==> config.mk <==
export PLATFORM = asap7
export DESIGN_NAME = pulse_timer
export DESIGN_NICKNAME = d
export VERILOG_FILES = /design/src/rtl/pulse_timer.sv
export SDC_FILE = /design/constraint.sdc
export NUM_CORES = 1
export LEC_CHECK = 0
export BUFFER_PORTS_ARGS = -buffer_cell BUFx2_ASAP7_75t_R
export CAP_MARGIN = 25
export CORE_MARGIN = 1
export CORE_UTILIZATION = 40
export CORNER = TC
export CTS_BUF_LIST = BUFx2_ASAP7_75t_R BUFx4_ASAP7_75t_R BUFx8_ASAP7_75t_R
export CTS_CLUSTER_SIZE = 16
export DETAILED_ROUTE_END_ITERATION = 6
export PLACE_DENSITY = 0.69
export SLEW_MARGIN = 30
export SYNTH_ARGS = -nofsm -noshare
export SYNTH_HDL_FRONTEND = slang
export SYNTH_SLANG_ARGS = --single-unit
==> constraint.sdc <==
# times in ps, capacitances in fF
create_clock -name i_clk -period 280 [get_ports i_clk]
set_clock_uncertainty 20 [all_clocks]
set_input_delay 42 -clock i_clk [delete_from_list [all_inputs] [get_ports i_clk]]
set_output_delay 42 -clock i_clk [all_outputs]
set_load 5 [all_outputs]
==> src/rtl/pulse_timer.sv <==
// Phase-width timer for the WS2812 decode path: counts enable ticks per line phase,
// publishes each completed phase width on the next edge and saturates at SAT_COUNT.
// Optional latch/reset (long low) detection enabled by PULSE_TIMER_RESET_DET_EN.

package pipeline_types;
  typedef struct packed {
    logic rising;
    logic falling;
  } control_path_t;
endpackage

module pulse_timer #(
  parameter int WIDTH       = 10,
  parameter int SAT_COUNT   = 512,
  parameter int RESET_TICKS = 400
) (
  input  logic                          i_clk,
  input  logic                          i_reset_n,
  input  logic                          i_count_enable,
  input  pipeline_types::control_path_t i_control,
  output logic [WIDTH-1:0]              o_count,
  output logic [WIDTH-1:0]              o_width,
  output logic                          o_width_valid,
  output logic                          o_width_is_high,
  output logic                          o_saturated,
  output logic                          o_glitch,
  output logic                          o_reset_det
);

  localparam logic [WIDTH-1:0] SAT = WIDTH'(SAT_COUNT);

  if (WIDTH < 4 || WIDTH > 16) begin : g_bad_width
    $error("pulse_timer: WIDTH out of range");
  end
  if (SAT_COUNT < 1 || SAT_COUNT > (1 << WIDTH) - 1) begin : g_bad_sat
    $error("pulse_timer: SAT_COUNT out of range");
  end
  if (RESET_TICKS < 1 || RESET_TICKS > SAT_COUNT) begin : g_bad_rst
    $error("pulse_timer: RESET_TICKS out of range");
  end

  logic [WIDTH-1:0] r_count;
  logic [WIDTH-1:0] r_width;
  logic             r_width_valid;
  logic             r_width_is_high;
  logic             r_glitch;
  logic             r_level;
  logic             r_primed;

  logic w_edge;
  logic w_both;
  logic w_at_sat;

  assign w_edge   = i_control.rising | i_control.falling;
  assign w_both   = i_control.rising & i_control.falling;
  assign w_at_sat = (r_count == SAT);

  always_ff @(posedge i_clk or negedge i_reset_n) begin
    if (!i_reset_n) begin
      r_count         <= '0;
      r_width         <= '0;
      r_width_valid   <= 1'b0;
      r_width_is_high <= 1'b0;
      r_glitch        <= 1'b0;
      r_level         <= 1'b0;
      r_primed        <= 1'b0;
    end else begin
      r_width_valid <= 1'b0;
      r_glitch      <= 1'b0;
      if (w_edge) begin
        // Edge wins over any enable in the same cycle.
        r_count <= '0;
        if (w_both) begin
          r_glitch <= 1'b1;
        end else begin
          // The phase before the first edge was not fully seen, so it is not published.
          if (r_primed) begin
            r_width         <= r_count;
            r_width_is_high <= i_control.falling;
            r_width_valid   <= 1'b1;
          end
          r_level  <= i_control.rising;
          r_primed <= 1'b1;
        end
      end else if (i_count_enable && !w_at_sat) begin
        r_count <= r_count + 1'b1;
      end
    end
  end

`ifdef PULSE_TIMER_RESET_DET_EN
  localparam logic [WIDTH-1:0] RT_M1 = WIDTH'(RESET_TICKS - 1);

  logic r_reset_det;

  // RESET_TICKS <= SAT_COUNT, so the step from RT_M1 is never blocked by saturation.
  always_ff @(posedge i_clk or negedge i_reset_n) begin
    if (!i_reset_n) r_reset_det <= 1'b0;
    else            r_reset_det <= !w_edge && i_count_enable && !r_level && (r_count == RT_M1);
  end

  assign o_reset_det = r_reset_det;
`else
  assign o_reset_det = 1'b0;
`endif

  assign o_count         = r_count;
  assign o_width         = r_width;
  assign o_width_valid   = r_width_valid;
  assign o_width_is_high = r_width_is_high;
  assign o_saturated     = w_at_sat;
  assign o_glitch        = r_glitch;

endmodule

==> asap7_excerpts/config.mk <==
# Some lines of asap7/config.mk
# A value set with ?= is a default, which the design's own settings replace.
export DONT_USE_CELLS          = *x1p*_ASAP7* *xp*_ASAP7*
export DONT_USE_CELLS          += SDF* ICG*
export MIN_ROUTING_LAYER       ?= M2
export MIN_CLK_ROUTING_LAYER   ?= M4
export MAX_ROUTING_LAYER       ?= M7
==> asap7_excerpts/tech.lef <==
# Some lines of asap7/lef/asap7_tech_1x_201209.lef
LAYER M2
  TYPE ROUTING ;
  DIRECTION HORIZONTAL ;
  WIDTH 0.018 ;
  PITCH 0.045 0.036 ;
END M2
LAYER M3
  TYPE ROUTING ;
  DIRECTION VERTICAL ;
  PITCH 0.036 ;
  WIDTH 0.018 ;
END M3
LAYER M4
  TYPE ROUTING ;
  DIRECTION HORIZONTAL ;
  PITCH 0.048 ;
  WIDTH 0.024 ;
END M4
LAYER M5
  TYPE ROUTING ;
  DIRECTION VERTICAL ;
  PITCH 0.048 ;
  WIDTH 0.024 ;
END M5
LAYER M6
  TYPE ROUTING ;
  DIRECTION HORIZONTAL ;
  PITCH 0.064 ;
  WIDTH 0.032 ;
END M6
LAYER M7
  TYPE ROUTING ;
  DIRECTION VERTICAL ;
  PITCH 0.064 ;
  WIDTH 0.032 ;
  TYPE ROUTING ;
  DIRECTION VERTICAL ;
END M7
# Some lines of asap7/lef/asap7sc7p5t_28_R_1x_220121a.lef
SITE asap7sc7p5t
  CLASS CORE ;
  SIZE 0.054 BY 0.270 ;
END asap7sc7p5t
==> asap7_excerpts/setRC.tcl <==
# Some lines of asap7/setRC.tcl
# kohm/um and fF/um, for estimates until the routed wires are extracted.
set_layer_rc -layer M2 -resistance 4.62311E-02 -capacitance 1.84542E-01
set_layer_rc -layer M3 -resistance 3.63251E-02 -capacitance 1.53955E-01
set_layer_rc -layer M4 -resistance 2.03083E-02 -capacitance 1.89434E-01
set_layer_rc -layer M5 -resistance 1.93005E-02 -capacitance 1.71593E-01
set_layer_rc -layer M6 -resistance 1.18619E-02 -capacitance 1.76146E-01
set_layer_rc -layer M7 -resistance 1.25311E-02 -capacitance 1.47030E-01
set_wire_rc -signal -resistance 3.23151E-02 -capacitance 1.73323E-01
set_wire_rc -clock -resistance 5.13971E-02 -capacitance 1.44549E-01
==> asap7_excerpts/cells.lib <==
/* Excerpt of the cell library that the flow read, with its values unchanged. It holds, for a
   selection of cell families, the type with the most total area after synthesis of run 1. Some
   cells of the worst setup path after synthesis of run 1 are included. Delay tables are given for
   some arcs of that path, cut to the rows and columns near its slews and loads. Where several
   tables fit an arc's edges, the slowest sets its delay; tables that set no delay on this path are
   left out. Units and nominal conditions, the same in each file, are given once. Everything else is
   left out. */
/* asap7/lib/NLDM/asap7sc7p5t_INVBUF_RVT_TT_nldm_220122.lib.gz */
library (asap7sc7p5t_INVBUF_RVT_TT_nldm_211120) {
  delay_model : table_lookup;
  capacitive_load_unit (1,ff);
  leakage_power_unit : "1pW";
  time_unit : "1ps";
  voltage_unit : "1V";
  nom_temperature : 25;
  nom_voltage : 0.7;
  operating_conditions (PVT_0P7V_25C) {
    process : 1;
    temperature : 25;
    voltage : 0.7;
  }
  cell (INVx1_ASAP7_75t_R) {
    area : 0.04374;
    leakage_power () {
      value : 51.1588;
    }
    pin (Y) {
      direction : output;
      function : "!A";
    }
    pin (A) {
      direction : input;
      capacitance : 0.619928;
    }
  }
}
/* asap7/lib/NLDM/asap7sc7p5t_OA_RVT_TT_nldm_211120.lib.gz */
library (asap7sc7p5t_OA_RVT_TT_nldm_211120) {
  cell (OA21x2_ASAP7_75t_R) {
    area : 0.10206;
    leakage_power () {
      value : 177.822;
    }
    pin (Y) {
      direction : output;
      function : "(A1 * B) + (A2 * B)";
    }
    pin (A1) {
      direction : input;
      capacitance : 0.554684;
    }
    pin (A2) {
      direction : input;
      capacitance : 0.584891;
    }
    pin (B) {
      direction : input;
      capacitance : 0.572654;
    }
  }
}
/* asap7/lib/NLDM/asap7sc7p5t_SEQ_RVT_TT_nldm_220123.lib */
library (asap7sc7p5t_SEQ_RVT_TT_nldm_220123) {
  lu_table_template (delay_template_7x7) {
    variable_1 : input_net_transition;
    variable_2 : total_output_net_capacitance;
  }
  cell (DFFASRHQNx1_ASAP7_75t_R) {
    area : 0.37908;
    leakage_power () {
      value : 288.555;
    }
    pin (QN) {
      direction : output;
      function : "IQN";
      timing () {
        related_pin : "CLK";
        timing_sense : non_unate;
        timing_type : rising_edge;
        cell_fall (delay_template_7x7) {
          index_1 ("5, 10, 20");
          index_2 ("1.44, 2.88, 5.76");
          values ( \
            "58.133, 67.2161, 80.6453", \
            "59.8579, 68.9454, 82.3745", \
            "63.2169, 72.3062, 85.7377" \
          );
        }
      }
    }
    pin (CLK) {
      direction : input;
      capacitance : 0.462899;
    }
    pin (D) {
      direction : input;
      capacitance : 0.561679;
    }
    pin (RESETN) {
      direction : input;
      capacitance : 0.73979;
    }
    pin (SETN) {
      direction : input;
      capacitance : 1.07945;
    }
    ff (IQN,IQNN) {
      clear : "!SETN";
      clocked_on : "CLK";
      next_state : "!D";
      preset : "!RESETN";
    }
  }
}
/* asap7/lib/NLDM/asap7sc7p5t_SIMPLE_RVT_TT_nldm_211120.lib.gz */
library (asap7sc7p5t_SIMPLE_RVT_TT_nldm_211120) {
  lu_table_template (delay_template_7x7_x1) {
    variable_1 : input_net_transition;
    variable_2 : total_output_net_capacitance;
  }
  cell (AND2x4_ASAP7_75t_R) {
    area : 0.1458;
    pin (Y) {
      direction : output;
      function : "(A * B)";
      timing () {
        related_pin : "B";
        timing_sense : positive_unate;
        timing_type : combinational;
        cell_rise (delay_template_7x7_x1) {
          index_1 ("20, 40");
          index_2 ("2.88, 5.76");
          values ( \
            "23.3771, 26.9482", \
            "28.2726, 31.9331" \
          );
        }
      }
    }
    pin (A) {
      direction : input;
      capacitance : 1.02282;
    }
    pin (B) {
      direction : input;
      capacitance : 0.986417;
    }
  }
  cell (OR3x1_ASAP7_75t_R) {
    area : 0.08748;
    leakage_power () {
      value : 98.7865;
    }
    pin (Y) {
      direction : output;
      function : "(A) + (B) + (C)";
    }
    pin (A) {
      direction : input;
      capacitance : 0.591509;
    }
    pin (B) {
      direction : input;
      capacitance : 0.553062;
    }
    pin (C) {
      direction : input;
      capacitance : 0.553348;
    }
  }
  cell (OR4x1_ASAP7_75t_R) {
    area : 0.10206;
    pin (Y) {
      direction : output;
      function : "(A) + (B) + (C) + (D)";
      timing () {
        related_pin : "C";
        timing_sense : positive_unate;
        timing_type : combinational;
        cell_fall (delay_template_7x7_x1) {
          index_1 ("20, 40, 80");
          index_2 ("1.44, 2.88");
          values ( \
            "43.1296, 49.7185", \
            "46.9748, 53.553", \
            "53.1594, 59.9944" \
          );
        }
      }
    }
    pin (A) {
      direction : input;
      capacitance : 0.596175;
    }
    pin (B) {
      direction : input;
      capacitance : 0.551855;
    }
    pin (C) {
      direction : input;
      capacitance : 0.547777;
    }
    pin (D) {
      direction : input;
      capacitance : 0.567232;
    }
  }
  cell (OR5x1_ASAP7_75t_R) {
    area : 0.11664;
    pin (Y) {
      direction : output;
      function : "(A) + (B) + (C) + (D) + (E)";
      timing () {
        related_pin : "E";
        timing_sense : positive_unate;
        timing_type : combinational;
        cell_fall (delay_template_7x7_x1) {
          index_1 ("20, 40, 80");
          index_2 ("1.44, 2.88");
          values ( \
            "52.9409, 60.2208", \
            "56.1852, 63.4548", \
            "61.1164, 68.4875" \
          );
        }
      }
    }
    pin (A) {
      direction : input;
      capacitance : 0.516661;
    }
    pin (B) {
      direction : input;
      capacitance : 0.469667;
    }
    pin (C) {
      direction : input;
      capacitance : 0.468006;
    }
    pin (D) {
      direction : input;
      capacitance : 0.468636;
    }
    pin (E) {
      direction : input;
      capacitance : 0.505944;
    }
  }
  cell (XNOR2x1_ASAP7_75t_R) {
    area : 0.17496;
    pin (Y) {
      direction : output;
      function : "(A * B) + (!A * !B)";
      timing () {
        related_pin : "B";
        timing_sense : negative_unate;
        timing_type : combinational;
        when : "!A";
        cell_rise (delay_template_7x7_x1) {
          index_1 ("20, 40, 80");
          index_2 ("0.72, 1.44, 2.88");
          values ( \
            "13.9732, 17.0987, 22.7931", \
            "17.5456, 21.2578, 27.8276", \
            "22.6463, 27.2954, 35.4204" \
          );
        }
      }
    }
    pin (A) {
      direction : input;
      capacitance : 1.51956;
    }
    pin (B) {
      direction : input;
      capacitance : 1.51635;
    }
  }
}
Cells and area after synthesis of run 1, for the excerpt's cell types
Instances and area: DFFASRHQNx1 (number 24, area of all instances 9.098 sq um); OA21x2 (number 12, area of all instances 1.225 sq um); OR3x1 (number 13, area of all instances 1.137 sq um); INVx1 (number 23, area of all instances 1.006 sq um); XNOR2x1 (number 3, area of all instances 0.525 sq um); AND2x4 (number 2, area of all instances 0.292 sq um); OR5x1 (number 2, area of all instances 0.233 sq um); OR4x1 (number 1, area of all instances 0.102 sq um); types not in the excerpt (16) (number 34, area of all instances 3.091 sq um); total (number 114, area of all instances 16.709 sq um).

Slew, load and delay along the worst setup path after synthesis of run 1
No wires, ideal clock.

Path kind: register -> register. Clock arrival at the launching flip-flop: 0.0 ps.

Arcs: DFFASRHQNx1 (arc CLK->QN, edge in and out rise->fall, slew at the input 0.0 ps, fanout 5, load capacitance 3.22 fF, arc delay 67.1 ps, output arrival 67.1 ps); OR4x1 (arc C->Y, edge in and out fall->fall, slew at the input 40.3 ps, fanout 4, load capacitance 2.05 fF, arc delay 49.8 ps, output arrival 116.9 ps); OR5x1 (arc E->Y, edge in and out fall->fall, slew at the input 23.4 ps, fanout 2, load capacitance 2.06 fF, arc delay 56.6 ps, output arrival 173.5 ps); XNOR2x1 (arc B->Y, edge in and out fall->rise, slew at the input 26.1 ps, fanout 1, load capacitance 0.99 fF, arc delay 16.3 ps, output arrival 189.8 ps); AND2x4 (arc B->Y, edge in and out rise->rise, slew at the input 26.3 ps, fanout 1, load capacitance 0.56 fF, arc delay 22.0 ps, output arrival 211.8 ps).

Arrival: 211.8 ps. Data required time: 241.3 ps. Slack: 29.5 ps.

==> results of run 1 <==
## state kept, by name (all words and copies together) (netlist names)
register and flops:
o_count 10, o_width 10, o_glitch 1, o_width_is_high 1, o_width_valid 1, r_primed 1
## layer usage
metal / wire [µm] / vias to the layer above / share of wire / track usage
M1: - / 466 / - / -
M4: 35 / 21 / 0.11 / 0.0234
M3: 146 / 70 / 0.46 / 0.109
M5: 19 / 0 / 0.060 / 0.0233
M2: 114 / 648 / 0.36 / 0.119
M6: 0 / 0 / 0 / 0
M7: 0 / - / 0 / 0
## layout make-up
type	count	area, µm²
fill	220	17.3
clock buffer	4	0.394
tap	46	1.34
timing repair buffer	44	3.46
multi-input combinational	60	6.17
tie	25	1.09
sequential	24	9.10
inverter	24	1.06
## critical path: cells and delay by family (launching register included)
| kind | cells | cell delay (ps) |
|---|---|---|
| buffers and inverters | 1 | 19 |
| flip-flops | 1 | 69 |
| AND/OR/NAND/NOR | 3 | 87 |
## logic make-up (layout without fill, tap and decap cells)
logic type	count (synthesis)	after routing	synth area share
AOI/OAI and AO/OA	18	18	0.113
xor gates and xnor gates	4	4	0.0410
DFF	24	24	0.545
other	2	25	0.00524
and+or+nand+nor	38	38	0.215
buffers and inverters	28	72	0.0812
## repair_timing
item,in CTS,in global routing
endpoints found under the setup margin,1,2
setup buffers,4,5
pin swaps,1,3
resized for setup,3,0
endpoints found under the hold margin,26,0
hold buffers,4,0
## how the worst max path moves through the flow
stage / endpoint / startpoint / cells past startpoint / slack (ps)
after floorplan: o_count[7] / o_count[2] / 4 / 30
after global placement: o_count[7] / o_count[2] / 4 / 28
after detailed placement: o_count[7] / o_count[2] / 4 / 24
after CTS: o_saturated / o_count[3] / 4 / -6
after global routing: o_saturated / o_count[3] / 4 / -12
final: o_saturated / o_count[3] / 4 / -6
## report_power, final
part,switching (mW),internal (mW)
Clock,0.0310,0.0231
Sequential,0.00272,0.0784
Combinational,0.0336,0.0211
Total,0.0673,0.123
## through the flow
stage	cell area, µm²	instances	setup TNS [ps]	total power [mW]	hold WS (ps)
global placement	21.1	210	0	0.137	36.6
detailed placement	21.1	210	0	0.137	37.2
finish	22.6	227	-6.39	0.190	1.58
CTS	22.2	222	-5.62	0.190	0.808
floorplan	17.7	137	0	0.123	0.837
global route	22.6	227	-11.6	0.196	0.139
## cell usage after synthesis (all sizes together)
cell type   n
AO21        1
OR2         2
AOI21       2
NAND2       5
TIEHI       1
NOR2        2
BUF         4
INV        24
OAI21       3
AND3        6
OR5         2
AND2        5
OR4         1
XNOR2       4
TIELO       1
DFFASRHQN  24
OR3        13
OA21       12
AND4        2
==> impl_metrics.json, run 1 <==
{
  "status": "finished with violations",
  "violations": "negative setup slack",
  "wl_per_cell_um": 1.39,
  "synth_top_area_frac": 0.545,
  "clock_latency_ps": 50,
  "hp-class": "input port to register",
  "min_period_ps": 286,
  "start_kind": "register",
  "core_area_um2": 39.9,
  "tightest_slew_ps": 102,
  "crit_chain": "AND4x2 -> AND3x1 -> AND2x2 -> BUFx6f",
  "post-place-ws_ps": 23.9,
  "cts_tree": "built",
  "min_to": "o_count[1]",
  "area_growth_pct": 35.3,
  "setup-violations-final": 1,
  "most-common-layout-cells": "BUFx2 (34), DFFASRHQNx1 (24), TIEHIx1 (24), INVx1 (23), OR3x1 (13)",
  "port-buffer-count": 28,
  "gp_congestion": 0.486,
  "p_leak_nw": 17.2,
  "h-tree-depth": 1,
  "firstDrtPassIters": 2,
  "max_stage_delay_ps": 69,
  "critPathKind": "register to primary output",
  "hold_depth": 3,
  "cts_inserted_buffers": 3,
  "r2r_cells": 5,
  "crit_path_end_kind": "primary output",
  "path_clk_slew_ps": 42,
  "final_layout_size_suffix_gt1_frac": 0.387,
  "layout.nets": 187,
  "die_w_um": 8.46,
  "antenna_cells": 0,
  "die_y_um": 8.46,
  "ys_ff_latch": 24,
  "rr_startpoint": "o_count[3]",
  "crit_required_ps": 218,
  "viasPerCell": 5.31,
  "slew_violations": 0,
  "mostFrequentLayoutCell": "BUFx2",
  "netlist_instances": 114,
  "grt-ovfl-total": 0,
  "hp-start": "i_count_enable",
  "hpwl_um": 228,
  "cpMaxStageDelayCell": "DFFASRHQNx1",
  "hold_viol_final": 0,
  "drv_cap": 0,
  "cts.path.max_buffers": 2,
  "syn_area_per_cell_um2": 0.147,
  "yosysUniqueCellTypes": 24,
  "rows": 23,
  "power_density_nw_per_um2": 8400,
  "critPathMaxFanout": 2,
  "root_buffer": "BUFx2",
  "cp.arrival_ps": 224,
  "worst_r2r_endpoint": "o_count[9]",
  "peakVddDrop_v": 0.00289,
  "final_core_util": 0.567,
  "first_iter_violations": 29,
  "regToRegSetupSlack_ps": 6,
  "wirelength_um": 315,
  "start_util": 0.419,
  "yosysTopAreaCell": "DFFASRHQNx1",
  "grt_pass1_wl_um": 489,
  "synth_seq_area_share": 0.545,
  "cts.sinks": 24,
  "synthTopCellsByArea": "DFFASRHQNx1 (54%), OA21x2 (7.3%), OR3x1 (6.8%)",
  "vias": 1205,
  "grt_pass1_vias": 1087,
  "ys_warn_count": 1,
  "grt_usage": 0.0557,
  "finalCritPeriodShare": 1.02,
  "relSlewSlack": 0.681,
  "post-route-drc-count": 0,
  "fmax_ghz": 3.49,
  "rsz0062_at_grt": "true",
  "antenna_left": 0,
  "fin_ws_ps": -6.39,
  "grt_max_degree": 25,
  "die_area_um2": 71.6,
  "pin_count": 30,
  "synth_area_um2": 16.7
}
Note: power is estimated with default switching activity, not from simulation.
==> run 2: changes to the inputs <==
- PLACE_DENSITY: 0.69 -> default
- PLACE_DENSITY_LB_ADDON: default -> 0.2
==> run 2 against run 1 <==
Effect of this change: the run still ends with negative setup slack unresolved; sequential share of layout area grew 0.34 points; clock power down 2%; wire length fell by 1.9%; via count decreased by 0.58%; combinational power grew 0.7%; critical endpoint unchanged; largest cell class unchanged.
==> impl_metrics.json, run 2 (same netlist as run 1, synthesis figures left out) <==
{
  "status": "finished with violations",
  "violations": "negative setup slack",
  "dpl.cell_count": 212,
  "area_growth_pct": 34.2,
  "cts_inserted_buffers": 3,
  "cts_tree": "built",
  "start_kind": "register",
  "antenna_left": 0,
  "n_fill_cell": 234,
  "first_iter_violations": 26,
  "cp-endpoint": "o_saturated",
  "grt_usage": 0.0577,
  "tightest_slew_ps": 106,
  "stdcell_area_um2": 22.4,
  "core_area_um2": 39.9,
  "fin_ws_ps": -4.65,
  "peakVddDrop_v": 0.00314,
  "die_area_um2": 71.6,
  "final_layout_size_suffix_gt1_frac": 0.380,
  "gp_congestion": 0.464,
  "fin_cells": 225,
  "setup-violations-final": 1,
  "rsz0062_at_grt": "true",
  "pin_count": 30,
  "most-common-layout-cells": "BUFx2 (35), DFFASRHQNx1 (24), TIEHIx1 (24), INVx1 (23), OR3x1 (13)",
  "hp-class": "input port to register",
  "root_buffer": "BUFx2",
  "mostFrequentLayoutCell": "BUFx2",
  "path_clk_slew_ps": 40,
  "hpwl_um": 241,
  "clock_latency_ps": 48,
  "setup-tns-final_ps": -4.65,
  "start_util": 0.419,
  "critPathKind": "register to primary output",
  "port-buffer-count": 28,
  "crit_path_end_kind": "primary output",
  "wl_per_cell_um": 1.37,
  "crit_path_start": "o_count[2]",
  "die_w_um": 8.46,
  "dr_wl_m3_um": 160,
  "vias": 1198,
  "regToRegSetupSlack_ps": 7,
  "min_period_ps": 285,
  "finalCritPeriodShare": 1.02,
  "fmax_ghz": 3.51,
  "relSlewSlack": 0.668,
  "die_y_um": 8.46,
  "crit_required_ps": 218,
  "cts.path.max_buffers": 2,
  "viasPerCell": 5.32,
  "antenna_cells": 0,
  "cts.sinks": 24,
  "layout.nets": 185,
  "wirelength_um": 309,
  "hp-start": "i_count_enable",
  "slew_violations": 0,
  "dr_wl_m4_um": 21,
  "final_core_util": 0.562,
  "grt-ovfl-total": 0,
  "post-route-drc-count": 0,
  "p_leak_nw": 16.7,
  "m2Wirelength_um": 111,
  "power_density_nw_per_um2": 8420,
  "rows": 23,
  "r2r_cells": 5,
  "drv_cap": 0,
  "critPathMaxFanout": 2,
  "worst_r2r_endpoint": "o_count[7]",
  "grt_pass1_vias": 1158,
  "firstDrtPassIters": 3,
  "post_dp_cell_area_um2": 21.2,
  "grt_max_degree": 25,
  "hold_viol_final": 0,
  "cp.arrival_ps": 223,
  "holdWs_ps": 2.92,
  "top_layer": "M5",
  "h-tree-depth": 1,
  "grt_pass1_wl_um": 515,
  "rr_startpoint": "o_count[2]"
}
==> run 2: changes by cell type in the layout (fill, tap and decap cells not counted) <==
cell   delta
BUFx3     -3
BUFx2     +1
==> run 2: per-layer routing <==
layer	global-route usage	vias to the layer above
M2	0.123	650
M4	0.0162	22
M5	0.0239	0
M7	0	-
M6	0	0
M3	0.120	66
M1	-	460
==> run 2: per-stage QoR <==
step                setup slack (ps)  power (mW)
floorplan                       29.5       0.123
global placement                29.3       0.137
detailed placement              26.4       0.137
CTS                            -5.29       0.190
global route                   -10.7       0.195
finish                         -4.65       0.189
==> run 2: cell type report <==
type,count,area [µm²],share of cell area
inverters,24,1.06,0.0475
multi-input cells,60,6.17,0.275
tie cells,25,1.09,0.0488
repair buffers,42,3.27,0.146
clock buffers,4,0.394,0.0176
well taps,46,1.34,0.0598
flip-flops and latches,24,9.10,0.406
==> run 2: report_power, final <==
| part | internal [mW] | switching [mW] |
|---|---|---|
| Combinational | 0.0212 | 0.0339 |
| Clock | 0.0231 | 0.0297 |
| Sequential | 0.0784 | 0.00257 |
==> run 2: worst max-delay path, cell delays in order, from the launching register on <==
cell and delay (ps):
DFFASRHQNx1 69, AND4x2 37, AND3x1 27, AND2x2 22, BUFx6f 19
==> run 2: what timing repair did <==
item                                    4_1_cts  5_1_grt
setup buffers                                 4        0
hold buffers                                  5        0
pin swaps                                     1        1
hold endpoints to repair                     26        0
endpoints found under the setup margin        1        1
resized for setup                             3        0
gates cloned                                  0        0
==> run 2: how the worst min path moves through the flow <==
stage,end,cells past startpoint
CTS,o_count[1],3
floorplan,o_count[0],0
global placement,o_width_is_high,1
detailed placement,o_width_is_high,1
finish,o_count[1],3
global route,o_count[1],3
==> run 3: changes to the inputs <==
- REMOVE_ABC_BUFFERS: default -> 1
- TNS_END_PERCENT: default -> 10
==> run 3 against run 2 <==
Effect of this change: the run still ends with negative setup slack unresolved; final cell count unchanged; via count decreased by 1.7%; utilization down 0.26 points; die area is the same; critical path depth did not move; clock power is 25% lower; worst setup slack got worse by 0.17 ps; wire length shrank 0.65%; critical endpoint unchanged; highest routed layer unchanged.
==> impl_metrics.json, run 3 (same netlist as run 1, synthesis figures left out) <==
{
  "status": "finished with violations",
  "violations": "negative setup slack",
  "seq_power_share": 0.460,
  "antenna_left": 0,
  "antenna_cells": 0,
  "wl_per_cell_um": 1.36,
  "tightest_slew_ps": 92.6,
  "stdcell_area_um2": 22.3,
  "firstDrtPassIters": 2,
  "mostFrequentLayoutCell": "BUFx2",
  "start_util": 0.419,
  "m2Wirelength_um": 123,
  "post_dp_cell_area_um2": 21.2,
  "fin_cells": 225,
  "drv_cap": 0,
  "crit_required_ps": 218,
  "grt-ovfl-total": 0,
  "clock_power_share": 0.226,
  "rsz0062_at_grt": "true",
  "area_growth_pct": 33.6,
  "power_density_nw_per_um2": 7900,
  "die_w_um": 8.46,
  "p_sw_mw": 0.0649,
  "grt_usage": 0.0566,
  "finalCritPeriodShare": 1.02,
  "critPathKind": "register to primary output",
  "die_area_um2": 71.6,
  "dr_wl_m4_um": 19,
  "die_y_um": 8.46,
  "port-buffer-count": 28,
  "n_fill_cell": 241,
  "fin_ws_ps": -4.82,
  "internal_power_mw": 0.111,
  "clock_latency_ps": 48,
  "dr_wl_m3_um": 151,
  "dpl.cell_count": 211,
  "min_period_ps": 285,
  "crit_path_end_kind": "primary output",
  "post-route-drc-count": 0,
  "pwr-share-comb": 0.315,
  "grt_pass1_vias": 1111,
  "gp_congestion": 0.497,
  "cts_tree": "built",
  "top_layer": "M5",
  "p_sw_frac": 0.368,
  "first_iter_violations": 7,
  "core_area_um2": 39.9,
  "slew_violations": 0,
  "power_mw": 0.176,
  "grt_pass1_wl_um": 496,
  "cts.sinks": 24,
  "start_kind": "register",
  "vias": 1178,
  "path_clk_slew_ps": 38,
  "fmax_ghz": 3.51,
  "hold_viol_final": 0,
  "root_buffer": "BUFx2",
  "viasPerCell": 5.24,
  "p_leak_nw": 16.5,
  "critPathMaxFanout": 2,
  "layout.nets": 186,
  "setup-violations-final": 1,
  "cts_inserted_buffers": 3,
  "relSlewSlack": 0.711,
  "regToRegSetupSlack_ps": 7,
  "grt_max_degree": 20,
  "peakVddDrop_v": 0.00275,
  "hpwl_um": 237,
  "h-tree-depth": 1,
  "most-common-layout-cells": "BUFx2 (36), DFFASRHQNx1 (24), TIEHIx1 (24), INVx1 (23), OR3x1 (13)",
  "cp.arrival_ps": 223,
  "holdWs_ps": 2.89,
  "wirelength_um": 307,
  "cts.path.max_buffers": 2,
  "final_core_util": 0.559,
  "hp-class": "input port to register",
  "pin_count": 30,
  "final_layout_size_suffix_gt1_frac": 0.380,
  "rows": 23
}
-- run 3: changes by cell type in the layout (fill, tap and decap cells not counted) --
cell and change:
BUFx2 +1, BUFx8 -1
-- run 3: routing by layer --
metal  track usage  vias up
M7               0        -
M6               0        0
M5          0.0221        0
M4          0.0180       19
M3           0.114       51
M2           0.123      646
M1               -      462
-- run 3: stage by stage --
stage / setup TNS, ps / worst slack, ps
2_1_floorplan: 0 / 29.5
3_3_place_gp: 0 / 26.9
3_5_place_dp: 0 / 21.7
4_1_cts: -4.98 / -4.98
5_1_grt: -10.4 / -10.4
6_report: -4.82 / -4.82
-- run 3: timing repair --
item                       CTS  global route
hold buffers                 6             0
setup buffers                4             1
setup endpoints to repair    1             1
pin swaps                    2             1
hold endpoints to repair    26             0
resized for setup            3             0
-- run 3: path summary, 6_finish.rpt --
| kind | start | endpoint | cells after the start |
|---|---|---|---|
| max reg2reg | o_count[2] | o_count[7] | 5 |
| max in group asynchronous | i_reset_n | r_primed | 5 |
| max | o_count[3] | o_saturated | 4 |
| min reg2reg | o_width_is_high | o_width_is_high | 1 |
| min | i_count_enable | o_count[1] | 3 |
| min in group asynchronous | i_reset_n | o_width[3] | 4 |
-- run 3: area by class of cell --
type / count / area (µm²) / share of cell area
clock buffers: 3 / 0.219 / 0.00980
inverters: 24 / 1.06 / 0.0477
multi-input cells: 60 / 6.17 / 0.276
flip-flops and latches: 24 / 9.10 / 0.408
well taps: 46 / 1.34 / 0.0601
tie cells: 25 / 1.09 / 0.0490
repair buffers: 43 / 3.34 / 0.150
-- run 3: power by group through the flow --
stage               Clock (mW)  Combinational (mW)  Sequential, mW
finish                  0.0398              0.0555          0.0810
global route            0.0426              0.0582          0.0813
CTS                     0.0410              0.0556          0.0811
detailed placement           0              0.0536          0.0837
global placement             0              0.0533          0.0836
floorplan                    0              0.0385          0.0835
-- run 3: worst max-delay path, stage by stage, from the launching register on --
cell and delay (ps):
DFFASRHQNx1 67, AND4x2 38, AND3x1 27, AND2x2 23, BUFx6f 19
